==> config.mk <==
export PLATFORM = ihp-sg13g2
export DESIGN_NAME = alu_issue_ctrl
export DESIGN_NICKNAME = d
export VERILOG_FILES = /design/src/rtl/alu_pkg.sv /design/src/rtl/alu_cmd_fifo.sv /design/src/rtl/alu_issue_ctrl.sv
export SDC_FILE = /design/constraint.sdc
export NUM_CORES = 1
export LEC_CHECK = 0
export BUFFER_PORTS_ARGS = -buffer_cell sg13g2_buf_2
export CAP_MARGIN = 20
export CELL_PAD_IN_SITES_DETAIL_PLACEMENT = 1
export CELL_PAD_IN_SITES_GLOBAL_PLACEMENT = 2
export CORE_MARGIN = 20
export CORE_UTILIZATION = 35
export CTS_CLUSTER_SIZE = 7
export DETAILED_ROUTE_END_ITERATION = 8
export HOLD_SLACK_MARGIN = 0.06
export PLACE_DENSITY_LB_ADDON = 0.1
export SYNTH_ARGS = -nofsm -noshare
export SYNTH_HDL_FRONTEND = slang
export SYNTH_SLANG_ARGS = --single-unit
==> constraint.sdc <==
create_clock -name aclk -period 2.2 [get_ports aclk]
set_input_delay 0 -clock aclk [delete_from_list [all_inputs] [get_ports aclk]]
set_output_delay 0 -clock aclk [all_outputs]
set_load 0.01 [all_outputs]
==> src/rtl/alu_pkg.sv <==
// Shared types and constants for the ALU command-side controller (alu_issue_ctrl).
package alu_pkg;

  localparam int unsigned ALU_DATA_W = 13;
  localparam int unsigned OP_W       = 3;
  localparam int unsigned CMD_W      = OP_W + 2 * ALU_DATA_W;

  localparam logic [OP_W-1:0] OP_PASS = 3'b000;
  localparam logic [OP_W-1:0] OP_ADD  = 3'b001;
  localparam logic [OP_W-1:0] OP_SUB  = 3'b010;
  localparam logic [OP_W-1:0] OP_DIV  = 3'b011;
  localparam logic [OP_W-1:0] OP_MOD  = 3'b100;
  localparam logic [OP_W-1:0] OP_GT   = 3'b101;
  localparam logic [OP_W-1:0] OP_SHR  = 3'b110;
  localparam logic [OP_W-1:0] OP_SHL  = 3'b111;

  typedef struct packed {
    logic [OP_W-1:0]       op;
    logic [ALU_DATA_W-1:0] x;
    logic [ALU_DATA_W-1:0] y;
  } alu_cmd_t;

  typedef enum logic [1:0] {
    ST_IDLE = 2'd0,
    ST_WAIT = 2'd1,
    ST_RESP = 2'd2
  } alu_state_t;

  // Division or modulo with a zero divisor.
  function automatic logic is_divz(input alu_cmd_t c);
    return ((c.op == OP_DIV) || (c.op == OP_MOD)) && (c.y == '0);
  endfunction

endpackage

==> src/rtl/alu_cmd_fifo.sv <==
// Synchronous command FIFO: power-of-two depth, wrapping pointers plus an occupancy count.
module alu_cmd_fifo
  import alu_pkg::*;
#(
  parameter int unsigned DEPTH = 4
) (
  input  logic             aclk,
  input  logic             rst,
  input  logic             i_push,
  input  logic [CMD_W-1:0] i_push_data,
  input  logic             i_pop,
  output logic             o_full,
  output logic             o_empty,
  output logic [CMD_W-1:0] o_head
);

  localparam int unsigned PTR_W = (DEPTH > 1) ? $clog2(DEPTH) : 1;
  localparam int unsigned CNT_W = $clog2(DEPTH + 1);

  logic [CMD_W-1:0] r_mem [DEPTH];
  logic [PTR_W-1:0] r_wr_ptr;
  logic [PTR_W-1:0] r_rd_ptr;
  logic [CNT_W-1:0] r_count;
  logic             w_push;
  logic             w_pop;

  // Full is taken from the registered count, so a same-cycle pop never frees a slot.
  assign o_full  = (r_count == CNT_W'(DEPTH));
  assign o_empty = (r_count == '0);
  assign w_push  = i_push && !o_full;
  assign w_pop   = i_pop && !o_empty;
  assign o_head  = r_mem[r_rd_ptr];

  always_ff @(posedge aclk) begin
    if (rst) begin
      r_wr_ptr <= '0;
      r_rd_ptr <= '0;
      r_count  <= '0;
    end else begin
      if (w_push) r_wr_ptr <= r_wr_ptr + PTR_W'(1);
      if (w_pop)  r_rd_ptr <= r_rd_ptr + PTR_W'(1);
      case ({w_push, w_pop})
        2'b10:   r_count <= r_count + CNT_W'(1);
        2'b01:   r_count <= r_count - CNT_W'(1);
        default: r_count <= r_count;
      endcase
    end
  end

  always_ff @(posedge aclk) begin
    if (w_push) r_mem[r_wr_ptr] <= i_push_data;
  end

endmodule

==> src/rtl/alu_issue_ctrl.sv <==
// Issues buffered commands to a clocked ALU one at a time and returns tagged results.
// Optional divide/modulo-by-zero short-circuit: define ALU_ISSUE_DIVZ_GUARD_EN.
module alu_issue_ctrl
  import alu_pkg::*;
#(
  parameter int unsigned DATA_W  = ALU_DATA_W,
  parameter int unsigned DEPTH   = 4,
  parameter int unsigned ALU_LAT = 1
) (
  input  logic              aclk,
  input  logic              rst,
  input  logic              cmd_valid,
  output logic              cmd_ready,
  input  logic [OP_W-1:0]   cmd_op,
  input  logic [DATA_W-1:0] cmd_x,
  input  logic [DATA_W-1:0] cmd_y,
  output logic [OP_W-1:0]   alu_opcode,
  output logic [DATA_W-1:0] alu_x,
  output logic [DATA_W-1:0] alu_y,
  input  logic [DATA_W-1:0] alu_result,
  input  logic              alu_status,
  output logic              rsp_valid,
  input  logic              rsp_ready,
  output logic [DATA_W-1:0] rsp_result,
  output logic              rsp_status,
  output logic [OP_W-1:0]   rsp_op,
  output logic              rsp_err
);

  localparam int unsigned CNT_W = $clog2(ALU_LAT + 1);

  alu_state_t       r_state;
  alu_state_t       w_state_nxt;
  logic [CNT_W-1:0] r_cnt;
  logic [CNT_W-1:0] w_cnt_nxt;
  logic             w_full;
  logic             w_empty;
  logic             w_pop;
  logic             w_capture;
  logic             w_rsp_drop;
  logic             w_guard_hit;
  logic [CMD_W-1:0] w_head_vec;
  alu_cmd_t         w_head;
  alu_cmd_t         w_cmd_in;

  logic [OP_W-1:0]   r_alu_opcode;
  logic [DATA_W-1:0] r_alu_x;
  logic [DATA_W-1:0] r_alu_y;
  logic              r_rsp_valid;
  logic [DATA_W-1:0] r_rsp_result;
  logic              r_rsp_status;
  logic [OP_W-1:0]   r_rsp_op;

  assign w_cmd_in  = '{op: cmd_op, x: cmd_x, y: cmd_y};
  assign w_head    = alu_cmd_t'(w_head_vec);
  assign cmd_ready = !rst && !w_full;

  alu_cmd_fifo #(.DEPTH(DEPTH)) u_fifo (
    .aclk        (aclk),
    .rst         (rst),
    .i_push      (cmd_valid),
    .i_push_data (w_cmd_in),
    .i_pop       (w_pop),
    .o_full      (w_full),
    .o_empty     (w_empty),
    .o_head      (w_head_vec)
  );

`ifdef ALU_ISSUE_DIVZ_GUARD_EN
  assign w_guard_hit = is_divz(w_head);
`else
  assign w_guard_hit = 1'b0;
`endif

  always_ff @(posedge aclk) begin
    if (rst) begin
      r_state <= ST_IDLE;
      r_cnt   <= '0;
    end else begin
      r_state <= w_state_nxt;
      r_cnt   <= w_cnt_nxt;
    end
  end

  // Next state; a pop from IDLE or from a RESP handshake always lands in WAIT or RESP.
  always_comb begin
    w_state_nxt = r_state;
    w_cnt_nxt   = r_cnt;
    w_pop       = 1'b0;
    w_capture   = 1'b0;
    w_rsp_drop  = 1'b0;
    case (r_state)
      ST_IDLE: begin
        if (!w_empty) w_pop = 1'b1;
      end
      ST_WAIT: begin
        if (r_cnt != '0) begin
          w_cnt_nxt = r_cnt - CNT_W'(1);
        end else begin
          w_capture   = 1'b1;
          w_state_nxt = ST_RESP;
        end
      end
      ST_RESP: begin
        if (rsp_ready) begin
          w_rsp_drop = 1'b1;
          if (!w_empty) w_pop = 1'b1;
          else          w_state_nxt = ST_IDLE;
        end
      end
      default: w_state_nxt = ST_IDLE;
    endcase
    if (w_pop) begin
      if (w_guard_hit) begin
        w_state_nxt = ST_RESP;
        w_cnt_nxt   = '0;
      end else begin
        w_state_nxt = ST_WAIT;
        w_cnt_nxt   = CNT_W'(ALU_LAT);
      end
    end
  end

  always_ff @(posedge aclk) begin
    if (rst) begin
      r_alu_opcode <= '0;
      r_alu_x      <= '0;
      r_alu_y      <= '0;
      r_rsp_valid  <= 1'b0;
      r_rsp_result <= '0;
      r_rsp_status <= 1'b0;
      r_rsp_op     <= '0;
    end else begin
      if (w_pop) begin
        r_alu_opcode <= w_head.op;
        r_alu_x      <= w_head.x;
        r_alu_y      <= w_head.y;
      end
      if (w_capture) begin
        r_rsp_valid  <= 1'b1;
        r_rsp_result <= alu_result;
        r_rsp_status <= alu_status;
        r_rsp_op     <= r_alu_opcode;
      end else if (w_pop && w_guard_hit) begin
        r_rsp_valid  <= 1'b1;
        r_rsp_result <= '0;
        r_rsp_status <= 1'b1;
        r_rsp_op     <= w_head.op;
      end else if (w_rsp_drop) begin
        r_rsp_valid  <= 1'b0;
      end
    end
  end

`ifdef ALU_ISSUE_DIVZ_GUARD_EN
  logic r_rsp_err;

  always_ff @(posedge aclk) begin
    if (rst) begin
      r_rsp_err <= 1'b0;
    end else if (w_capture) begin
      r_rsp_err <= 1'b0;
    end else if (w_pop && w_guard_hit) begin
      r_rsp_err <= 1'b1;
    end
  end

  assign rsp_err = r_rsp_err;
`else
  assign rsp_err = 1'b0;
`endif

  assign alu_opcode = r_alu_opcode;
  assign alu_x      = r_alu_x;
  assign alu_y      = r_alu_y;
  assign rsp_valid  = r_rsp_valid;
  assign rsp_result = r_rsp_result;
  assign rsp_status = r_rsp_status;
  assign rsp_op     = r_rsp_op;

endmodule

==> results of run 1 <==
-- power by group through the flow --
stage / logic, W / registers (W) / clock network (W)
finish: 0.00114 / 0.00549 / 0.00320
global placement: 0.00106 / 0.00550 / 0
detailed placement: 0.00109 / 0.00553 / 0
global route: 0.00126 / 0.00555 / 0.00339
CTS: 0.00116 / 0.00550 / 0.00326
floorplan: 0.000828 / 0.00544 / 0
-- worst max path at each step --
| stage | start | slack [ps] | endpoint |
|---|---|---|---|
| 2_1_floorplan | u_fifo.r_count[0] | 1180 | u_fifo.r_mem[3][18] |
| 3_3_place_gp | u_fifo.r_count[1] | 780 | u_fifo.r_mem[1][20] |
| 3_5_place_dp | r_state[1] | 680 | alu_x[7] |
| 4_1_cts | r_state[1] | 660 | alu_x[7] |
| 5_1_grt | r_state[1] | 540 | alu_x[7] |
| 6_report | r_state[1] | 690 | alu_x[7] |
-- area by class of cell --
class	count	area, um^2
clock buffers	49	1500
clock inverters	13	70.8
fillers	2403	20000
inverters	4	21.8
multi-input cells	337	4860
flip-flops and latches	173	8480
tie cells	174	1260
repair buffers	197	2060
-- worst min-delay path: cells and delay by family --
family	cells	cell delay (ps)
buffers and inverters	2	470
AOI/OAI and AO/OA	1	40
-- repair_timing --
item	CTS	global route
hold buffers	50	0
hold endpoints to repair	154	0
setup buffers	0	0
endpoints found under the setup margin	0	0
-- per-stage QoR --
stage,std cells,setup slack [ps]
finish,947,690
global route,947,537
CTS,947,665
detailed placement,835,680
global placement,835,783
floorplan,730,1180
-- layout by cell type, fill, tap and decap left out, drive strengths merged, types with 6 or more instances in the layout --
cell type / n
a21oi: 56
buf: 196
dfrbpq: 173
dlygate4sd3: 50
inv: 17
mux2: 118
mux4: 29
nand2: 96
nor2: 7
o21ai: 6
tiehi: 173
-- metal layers --
layer / vias up / global-route usage [%]
Metal5: - / 0
Metal2: 2261 / 16.2
Metal1: 2728 / -
Metal4: 0 / 0
Metal3: 6 / 9.69
-- state kept, by name, indices dropped and copies added (netlist names) --
signal,flops
u_fifo.r_mem,116
alu_x,13
alu_y,13
rsp_result,13
alu_opcode,3
rsp_op,3
u_fifo.r_count,3
r_state,2
u_fifo.r_rd_ptr,2
u_fifo.r_wr_ptr,2
r_cnt,1
rsp_status,1
rsp_valid,1
-- cell families (layout without fill, tap and decap cells) --
group,Yosys count,after routing
other cells,2,174
xor+xnor,2,2
compound gates,65,65
simple gates,123,123
flops,173,173
mux,147,147
buf+inv,46,263
==> reports/metrics.yaml, run 1 <==
status: "complete, but fails checks"
violations: "max-fanout violations"
ant_nets: 0
r2r_end: "alu_x[7]"
worstPathRequired_ps: 2430
pin_count: 96
slew_violations: 0
synth_comb_area_leader: "multiplexers"
slowest_stage: "buf_1"
min_period_over_period_pct: 68.6
fin_util_pct: 47.8
swShare_pct: 17.5
worstHoldStart: "rst"
yosys.cell_count.top_type: "dfrbpq_1"
top_layer: "Metal4"
totalWireLength_um: 26400
rr_worst_depth: 7
cts-root-buf: "buf_8"
hold_viol: 0
coreArea_mm2: 0.0382
finClkSkew_ps: 3.57
ys_seq_elements: 173
synth_common_cells: "dfrbpq_1, mux2_1, nand2_1"
synth_xor_area_share_pct: 0.210
drv_fanout: 1
wl_metal2_um: 15400
cp_slowest_stage_delay_ps: 240
crit_arrival_ps: 1740
regToRegSetupSlack_ps: 690
netlist_area_mm2: 0.0138
path_class: "flip-flop to flip-flop"
crit_path_cell_trace: "nor2b_1 -> buf_1 -> or3_1 -> buf_1 -> buf_1 -> nand2_1 -> a21oi_1"
nWellTaps: 0
fp.dieW_um: 239
clk_latency_ps: 370
synthSimpleGateAreaFrac_pct: 7.06
grt_max_degree: 17
irDropWorstVdd_mv: 4.48
antenna_cells: 0
yosysWarnings: 1
drv_cap: 0
power_density_mw_per_mm2: 538
power_frac_comb_pct: 11.6
clock-sinks: 173
fin_area_mm2: 0.0183
critPathLaunchType: "flip-flop"
path_depth: 7
wl_metal4_um: 10
hold_depth: 3
end_kind: "flip-flop"
synth_area_leader_cell: "dfrbpq_1"
crit_top_cell: "buf_1"
period_needed_ps: 1510
power_w: 0.00983
synth_top_area_share_pct: 61.3
viasPerCell: 5.27
cts.repair.resized: 0
num_vias: 4995
setup_tns_ps: 0
holdWs_ps: 172
rr_startpoint: "r_state[1]"
cts_max_level: 5
path_clk_slew_ps: 30
synth_area_leaders: "dfrbpq_1, mux2_1, mux4_1"
path_max_fanout: 8
routedWlPerCell_um: 27.9
p_leak_nw: 1300
gp_congestion: 0.549
power.internal_w: 0.00811
grt_first_pass_wirelength_um: 41700
yosys_most_used_dff: "dfrbpq_1"
drtPass1Iterations: 4
ys_types: 28
relSlewSlack_pct: 84.0
core.rowCount: 51
cp_num_buf_inv: 3
synthMuxAreaShare_pct: 23.5
hp-class: "primary input to flip-flop"
cts_buffer_depth: 3
final_nets: 983
drive_gt1_share_pct: 15.9
synth_cells: 558
final-setup-viol-count: 0
synth_compound_area_share_pct: 4.38
power_frac_seq_pct: 55.8
fmax_ghz: 0.662
initialDrtViolationCount: 173
antenna_found_initial: 0
tritoncts: "done"
hpwl_um: 19800
grt_pass1_vias: 5778
wl_metal3_um: 11000
grt-ovfl-total: 0
worst_pin_slew_ps: 400
drc: 0
cts_buffers: 49
rsz0062_at_grt: "no"
die_h_um: 239
syn2layout_area_growth_pct: 32.1
avgSynthCellArea_um2: 24.8
critPathTopFamily: "buffers and inverters"
p_sw_w: 0.00172
globalRouteTotalUtil_pct: 6.31
min_to: "alu_y[10]"
die-area_mm2: 0.0570
power_frac_clock_pct: 32.5
ys_seq_area_share_pct: 61.3
start_util_pct: 36.2
post_dp_cell_area_mm2: 0.0159
port_buffers: 94
(Power assumes the default switching activity.)
==> run 2, diff against run 1 <==
==> constraint.sdc (replaced) <==
create_clock -name aclk -period 1.55 [get_ports aclk]
set_input_delay 0 -clock aclk [delete_from_list [all_inputs] [get_ports aclk]]
set_output_delay 0 -clock aclk [all_outputs]
set_load 0.01 [all_outputs]
==> run 2 against run 1 <==
The flow still finishes with violations (max-fanout violations). Design area is 0.30% higher. Maximum frequency is 17% higher. First-iteration DRC count is 47% lower. Combinational power is 43% higher. Setup slack worse by 430 ps. Largest cell class unchanged. Largest power group unchanged. Wire length is 0.94% lower. Sequential share of layout area is 0.14 points lower. Clock skew is 2.0 ps higher. Register-to-register slack worse by 430 ps. Worst hold slack worse by 4.7 ps.
==> reports/metrics.yaml, run 2 (same netlist as run 1, synthesis figures left out) <==
status: "complete, but fails checks"  # unchanged
violations: "max-fanout violations"  # unchanged
use_metal4_pct: 0  # unchanged
crit_arrival_ps: 1540  # was 1740 ps
clock-sinks: 173  # unchanged
regMostFlops: "u_fifo.r_mem"  # unchanged
routedWlPerCell_um: 27.7  # was 27.9 um
worstPathRequired_ps: 1800  # was 2430 ps
cts_buffer_depth: 3  # unchanged
grt_first_pass_wirelength_um: 41400  # was 41700 um
crit_path_cell_trace: "nor2_2 -> a21oi_2 -> nand3_1 -> buf_2 -> buf_1 -> mux2_1"  # was nor2b_1 -> buf_1 -> or3_1 -> buf_1 -> buf_1 -> nand2_1 -> a21oi_1
ant_nets: 0  # unchanged
path_clk_slew_ps: 30  # about the same
initialDrtViolationCount: 91  # was 173
viasPerCell: 5.28  # was 5.27
drive_gt1_share_pct: 17.3  # was 15.9%
totalWireLength_um: 26200  # was 26400 um
finClkSkew_ps: 5.60  # was 3.57 ps
cts.repair.resized: 0  # unchanged
hpwl_um: 19800  # about the same
final-setup-viol-count: 0  # unchanged
final_nets: 982  # was 983
final_cell_mix: "dfrbpq_1, tiehi, mux2_1"  # unchanged
clk_latency_ps: 370  # about the same
irDropWorstVdd_mv: 57.1  # was 4.48 mV
metal3_usage_pct: 9.74  # was 9.69%
globalRouteTotalUtil_pct: 6.23  # was 6.31%
cts_buffers: 49  # unchanged
wl_metal2_um: 14900  # was 15400 um
drc: 0  # unchanged
cts_setup_buffers: 0  # unchanged
largest_reg_flops: 116  # unchanged
cts-root-buf: "buf_8"  # unchanged
wl_metal3_um: 11300  # was 11000 um
hold_viol: 0  # unchanged
holdWs_ps: 168  # was 172 ps
start_util_pct: 36.2  # unchanged
end_kind: "flip-flop"  # unchanged
syn2layout_area_growth_pct: 32.5  # was 32.1%
tritoncts: "done"  # unchanged
die-area_mm2: 0.0570  # unchanged
grt_use_metal2_pct: 15.8  # was 16.2%
power_density_mw_per_mm2: 764  # was 538 mW/mm^2
preCtsSetupSlack_ps: 241  # was 680 ps
slowest_stage: "buf_1"  # unchanged
hp-class: "primary input to flip-flop"  # unchanged
num_vias: 4995  # unchanged
fmax_ghz: 0.775  # was 0.662 GHz
grt-ovfl-total: 0  # unchanged
slew_violations: 0  # unchanged
setup_tns_ps: 0  # unchanged
cp_slowest_stage_delay_ps: 270  # was 240 ps
fin_ws_ps: 260  # was 690 ps
gp_congestion: 0.546  # was 0.549
antenna_cells: 0  # unchanged
die_h_um: 239  # unchanged
path_class: "flip-flop to flip-flop"  # unchanged
path_max_fanout: 8  # unchanged
min_period_over_period_pct: 83.2  # was 68.6%
wl_metal4_um: 50  # was 10 um
relSlewSlack_pct: 88.2  # was 84.0%
p_leak_nw: 1300  # about the same
busiest_layer: "Metal2"  # unchanged
grt_max_degree: 17  # unchanged
rsz0062_at_grt: "no"  # unchanged
coreArea_mm2: 0.0382  # unchanged
core.rowCount: 51  # unchanged
worst_pin_slew_ps: 297  # was 400 ps
critPathLaunchType: "flip-flop"  # unchanged
port_buffers: 94  # unchanged
drtPass1Iterations: 4  # unchanged
fp.dieW_um: 239  # unchanged
period_needed_ps: 1290  # was 1510 ps
drv_fanout: 1  # unchanged
cts-hold-fix-buffers: 46  # was 50
cts_max_level: 5  # unchanged
grt_pass1_vias: 5796  # was 5778
antenna_found_initial: 0  # unchanged
drv_cap: 0  # unchanged
nWellTaps: 0  # unchanged
pin_count: 96  # unchanged
## run 2: cell types whose count changed in the layout (fill, tap and decap cells not counted), sizes merged
cell,previous run,this run
buf,196,199
dlygate4sd3,50,46
## run 2: power breakdown
group | total (W) | internal (W) | switching [W]
clock network | 0.00456 | 0.00309 | 0.00147
logic | 0.00163 | 0.00103 | 0.000608
registers | 0.00779 | 0.00742 | 0.000369
## run 2: metal layers
| metal | share of wire [%] | vias to the layer above |
|---|---|---|
| Metal1 | - | 2740 |
| Metal2 | 57 | 2247 |
| Metal3 | 43 | 8 |
| Metal4 | 0.19 | 0 |
| Metal5 | 0 | - |
## run 2: critical path: cells and delay by family (launching register included)
family	cells	cell delay, ps
AO/OA/AOI/OAI	1	120
buffers and inverters	2	410
flip-flops	1	220
multiplexers	1	230
AND/OR/NAND/NOR	2	180
## run 2: path summary, 6_finish.rpt
kind,startpoint,endpoint,slack [ps],depth (start not counted)
max,u_fifo.r_count[1],u_fifo.r_mem[2][17],260,6
min,rst,alu_y[11],170,3
min reg2reg,rsp_result[6],rsp_result[6],290,2
max reg2reg,u_fifo.r_count[1],u_fifo.r_mem[2][17],260,6
## run 2: layout make-up
| class | instances | area [um^2] |
|---|---|---|
| multi-input combinational | 337 | 4860 |
| tie | 174 | 1260 |
| timing repair buffer | 196 | 2110 |
| inverter | 4 | 21.8 |
| fill | 2377 | 19900 |
| clock inverter | 13 | 70.8 |
| sequential | 173 | 8480 |
| clock buffer | 49 | 1500 |
## run 2: through the flow
step / power [W] / utilization [%] / instances / cell area (um^2)
2_1_floorplan: 0.00889 / - / 730 / 15100
3_3_place_gp: 0.00936 / 41.8 / 838 / 16000
3_5_place_dp: 0.00944 / 41.8 / 838 / 16000
4_1_cts: 0.0141 / 47.9 / 946 / 18300
5_1_grt: 0.0145 / 47.9 / 946 / 18300
6_report: 0.0140 / 47.9 / 946 / 18300
==> run 3, diff against run 2 <==
--- a/config.mk
+++ b/config.mk
@@ -5,6 +5,7 @@
 export SDC_FILE = /design/constraint.sdc
 export NUM_CORES = 1
 export LEC_CHECK = 0
+export ABC_AREA = 1
 export BUFFER_PORTS_ARGS = -buffer_cell sg13g2_buf_2
 export CAP_MARGIN = 20
 export CELL_PAD_IN_SITES_DETAIL_PLACEMENT = 1
==> constraint.sdc (replaced) <==
create_clock -name aclk -period 1 [get_ports aclk]
set_input_delay 0 -clock aclk [delete_from_list [all_inputs] [get_ports aclk]]
set_output_delay 0 -clock aclk [all_outputs]
set_load 0.01 [all_outputs]
==> run 3 against run 2 <==
Largest cell class unchanged. Largest power group unchanged. Critical path type unchanged. Worst hold slack improved by 0.68 ps. Flip-flop and latch count did not move. The run ends with max-fanout violations, negative setup slack unresolved. Clock-buffer cell count did not move. Setup slack got worse by 280 ps. Design area rose by 14%. Final cell count rose by 36%. Sequential share of layout area fell by 5.6 points. Total power rose by 120%.
==> reports/metrics.yaml, run 3 <==
status: "complete, but fails checks"  # unchanged
violations: "max-fanout violations, negative setup slack"  # was max-fanout violations
clock-sinks: 173  # unchanged
place_inst: 1145  # was 838
ys_seq_area_share_pct: 59.3  # was 61.3%
antenna_found_initial: 0  # unchanged
syn2layout_area_growth_pct: 45.6  # was 32.5%
grt-ovfl-total: 0  # unchanged
clk_latency_ps: 370  # about the same
hp-class: "primary input to flip-flop"  # unchanged
yosysWarnings: 1  # unchanged
initialDrtViolationCount: 166  # was 91
path_class: "flip-flop to flip-flop"  # unchanged
die_h_um: 242  # was 239 um
wl_metal3_um: 14300  # was 11300 um
routedWlPerCell_um: 23.8  # was 27.7 um
fill_cells: 2553  # was 2377
relSlewSlack_pct: 92.7  # was 88.2%
r2r_end: "u_fifo.r_count[2]"  # was u_fifo.r_mem[2][17]
tritoncts: "done"  # unchanged
nWellTaps: 0  # unchanged
regToRegSetupSlack_ps: -20  # was 260 ps
globalRouteTotalUtil_pct: 6.81  # was 6.23%
critPathLaunchType: "flip-flop"  # unchanged
yosys.cell_count.top_type: "dfrbpq_1"  # unchanged
drv_fanout: 1  # unchanged
viasPerCell: 5.08  # was 5.28
fin_util_pct: 52.5  # was 47.9%
ys_types: 25  # was 28
fin_ws_ps: -23.6  # was 260 ps
cts_buffers: 49  # unchanged
drv_cap: 0  # unchanged
worst_pin_slew_ps: 184  # was 297 ps
power_density_mw_per_mm2: 1440  # was 764 mW/mm^2
synth_xor_area_share_pct: 0.203  # was 0.210%
cts-root-buf: "buf_8"  # unchanged
instances_no_fill: 1282  # was 946
startpoint: "u_fifo.r_count[0]"  # was u_fifo.r_count[1]
netlist_area_mm2: 0.0143  # was 0.0138 mm^2
final_common_cell: "tiehi"
grt_max_degree: 17  # unchanged
synthSimpleGateAreaFrac_pct: 10.0  # was 7.06%
cp-endpoint: "u_fifo.r_count[2]"  # was u_fifo.r_mem[2][17]
core.rowCount: 52  # was 51
largest_reg_flops: 116  # unchanged
preCtsSetupSlack_ps: -63.2  # was 241 ps
wl_metal2_um: 16100  # was 14900 um
rr_startpoint: "u_fifo.r_count[0]"  # was u_fifo.r_count[1]
port_buffers: 94  # unchanged
hpwl_um: 22200  # was 19800 um
grt_first_pass_wirelength_um: 46400  # was 41400 um
p_leak_nw: 1240  # was 1300 nW
final_cell_mix: "tiehi, dfrbpq_1, o21ai_1"  # was dfrbpq_1, tiehi, mux2_1
synthMuxAreaShare_pct: 3.68  # was 23.5%
final-setup-viol-count: 21  # was 0
worstPathRequired_ps: 1260  # was 1800 ps
pin_count: 96  # unchanged
fp.dieW_um: 242  # was 239 um
finClkSkew_ps: 5.87  # was 5.60 ps
synth_compound_area_share_pct: 18.1  # was 4.38%
num_vias: 6515  # was 4995
post_dp_cell_area_mm2: 0.0172  # was 0.0160 mm^2
avgSynthCellArea_um2: 17.5  # was 24.8 um^2
path_max_fanout: 5  # was 8
fmax_ghz: 0.977  # was 0.775 GHz
wl_metal4_um: 46  # was 50 um
fin_area_mm2: 0.0208  # was 0.0183 mm^2
crit_path_cell_trace: "nor2_2 -> a21oi_2 -> buf_2 -> buf_8 -> nor2_2 -> nand2_2 -> nand2_1 -> nand2_2 -> nor2b_1"  # was nor2_2 -> a21oi_2 -> nand3_1 -> buf_2 -> buf_1 -> mux2_1
crit_arrival_ps: 1280  # was 1540 ps
cp_slowest_stage_delay_ps: 180  # was 270 ps
synth_area_leaders: "dfrbpq_1, o21ai_1, nand2_1"  # was dfrbpq_1, mux2_1, mux4_1
slowest_stage: "dfrbpq_2"  # was buf_1
yosys_most_used_dff: "dfrbpq_1"  # unchanged
synth_common_cells: "dfrbpq_1, o21ai_1, nand2_1"  # was dfrbpq_1, mux2_1, nand2_1
grt_pass1_vias: 7230  # was 5796
drc: 0  # unchanged
period_needed_ps: 1020  # was 1290 ps
irDropWorstVdd_mv: 30.2  # was 57.1 mV
synth_cells: 818  # was 558
cts_max_level: 5  # unchanged
totalWireLength_um: 30400  # was 26200 um
rr_worst_depth: 9  # was 6
min_period_over_period_pct: 102  # was 83.2%
slew_violations: 0  # unchanged
die-area_mm2: 0.0586  # was 0.0570 mm^2
synth_comb_area_leader: "compound AO/OA/AOI/OAI gates"  # was multiplexers
cts_buffer_depth: 3  # unchanged
start_util_pct: 36.1  # was 36.2%
rsz0062_at_grt: "yes"  # was no
synth_area_leader_cell: "dfrbpq_1"  # unchanged
drtPass1Iterations: 4  # unchanged
final_nets: 1318  # was 982
synth_top_area_share_pct: 59.3  # was 61.3%
drive_gt1_share_pct: 21.5  # was 17.3%
ant_nets: 0  # unchanged
path_clk_slew_ps: 30  # about the same
end_kind: "flip-flop"  # unchanged
antenna_cells: 0  # unchanged
top_layer: "Metal4"  # unchanged
regMostFlops: "u_fifo.r_mem"  # unchanged
hold_viol: 0  # unchanged
coreArea_mm2: 0.0396  # was 0.0382 mm^2
ys_seq_elements: 173  # unchanged
gp_congestion: 0.493  # was 0.546
-- run 3: cell count changes after synthesis, sizes merged, moves of 19 or more --
cell    previous run  this run
inv                4        88
nand2             96       133
nand2b             2        29
mux2             118        29
a22oi              0        29
a21oi             56        84
o21ai              6       164
mux4              29         0
buf               42        61
-- run 3: metal layers --
| metal | vias up | GRT usage (%) |
|---|---|---|
| Metal5 | - | 0 |
| Metal4 | 0 | 0 |
| Metal3 | 14 | 11.9 |
| Metal2 | 2905 | 15.7 |
| Metal1 | 3596 | - |
-- run 3: what timing repair did --
item | CTS | global route
hold buffers | 45 | 2
endpoints found under the hold margin | 146 | 6
setup endpoints to repair | 87 | 152
setup buffers | 8 | 21
pin swaps | 4 | 18
gates resized for setup | 28 | 93
-- run 3: kinds of logic after synthesis --
| kind of cell | after synthesis |
|---|---|
| simple gates | 185 |
| mux | 29 |
| xor+xnor | 2 |
| flops | 173 |
| compound gates | 278 |
| buf+inv | 149 |
| other cells | 2 |
-- run 3: area by class of cell --
cell class / count / area, um^2 / share of cell area, %
clock buffers: 49 / 1500 / 7.23
clock inverters: 13 / 70.8 / 0.340
inverters: 88 / 488 / 2.34
multi-input cells: 494 / 4650 / 22.3
flip-flops and latches: 173 / 8480 / 40.7
tie cells: 174 / 1260 / 6.07
repair buffers: 291 / 4360 / 20.9
-- run 3: through the flow --
stage	hold WS (ps)	power [W]	setup TNS, ps
6_report	168	0.0301	-166
5_1_grt	145	0.0317	-6480
4_1_cts	-119	0.0293	-203
3_5_place_dp	172	0.0217	-1140
3_3_place_gp	168	0.0216	-29.8
2_1_floorplan	58.7	0.0187	0
-- run 3: power breakdown --
group	switching, W	internal (W)	total (W)
logic	0.00392	0.00454	0.00846
registers	0.00100	0.0136	0.0146
clock network	0.00228	0.00478	0.00706
total	0.00720	0.0229	0.0301
-- run 3: critical path: cells and delay by family (launching register included) --
| family | cells | cell delay (ps) |
|---|---|---|
| simple gates | 6 | 440 |
| flops | 1 | 180 |
| buf+inv | 2 | 180 |
| compound gates | 1 | 120 |
-- run 3: worst min path at each step --
| stage | from | end | slack (ps) | cells past startpoint |
|---|---|---|---|---|
| CTS | cmd_x[0] | u_fifo.r_mem[3][13] | -120 | 3 |
| finish | alu_result[1] | rsp_result[1] | 170 | 4 |
| floorplan | rst | r_state[1] | 60 | 1 |
| detailed placement | alu_result[12] | rsp_result[12] | 170 | 3 |
| global route | alu_result[8] | rsp_result[8] | 140 | 4 |
| global placement | alu_result[5] | rsp_result[5] | 170 | 3 |
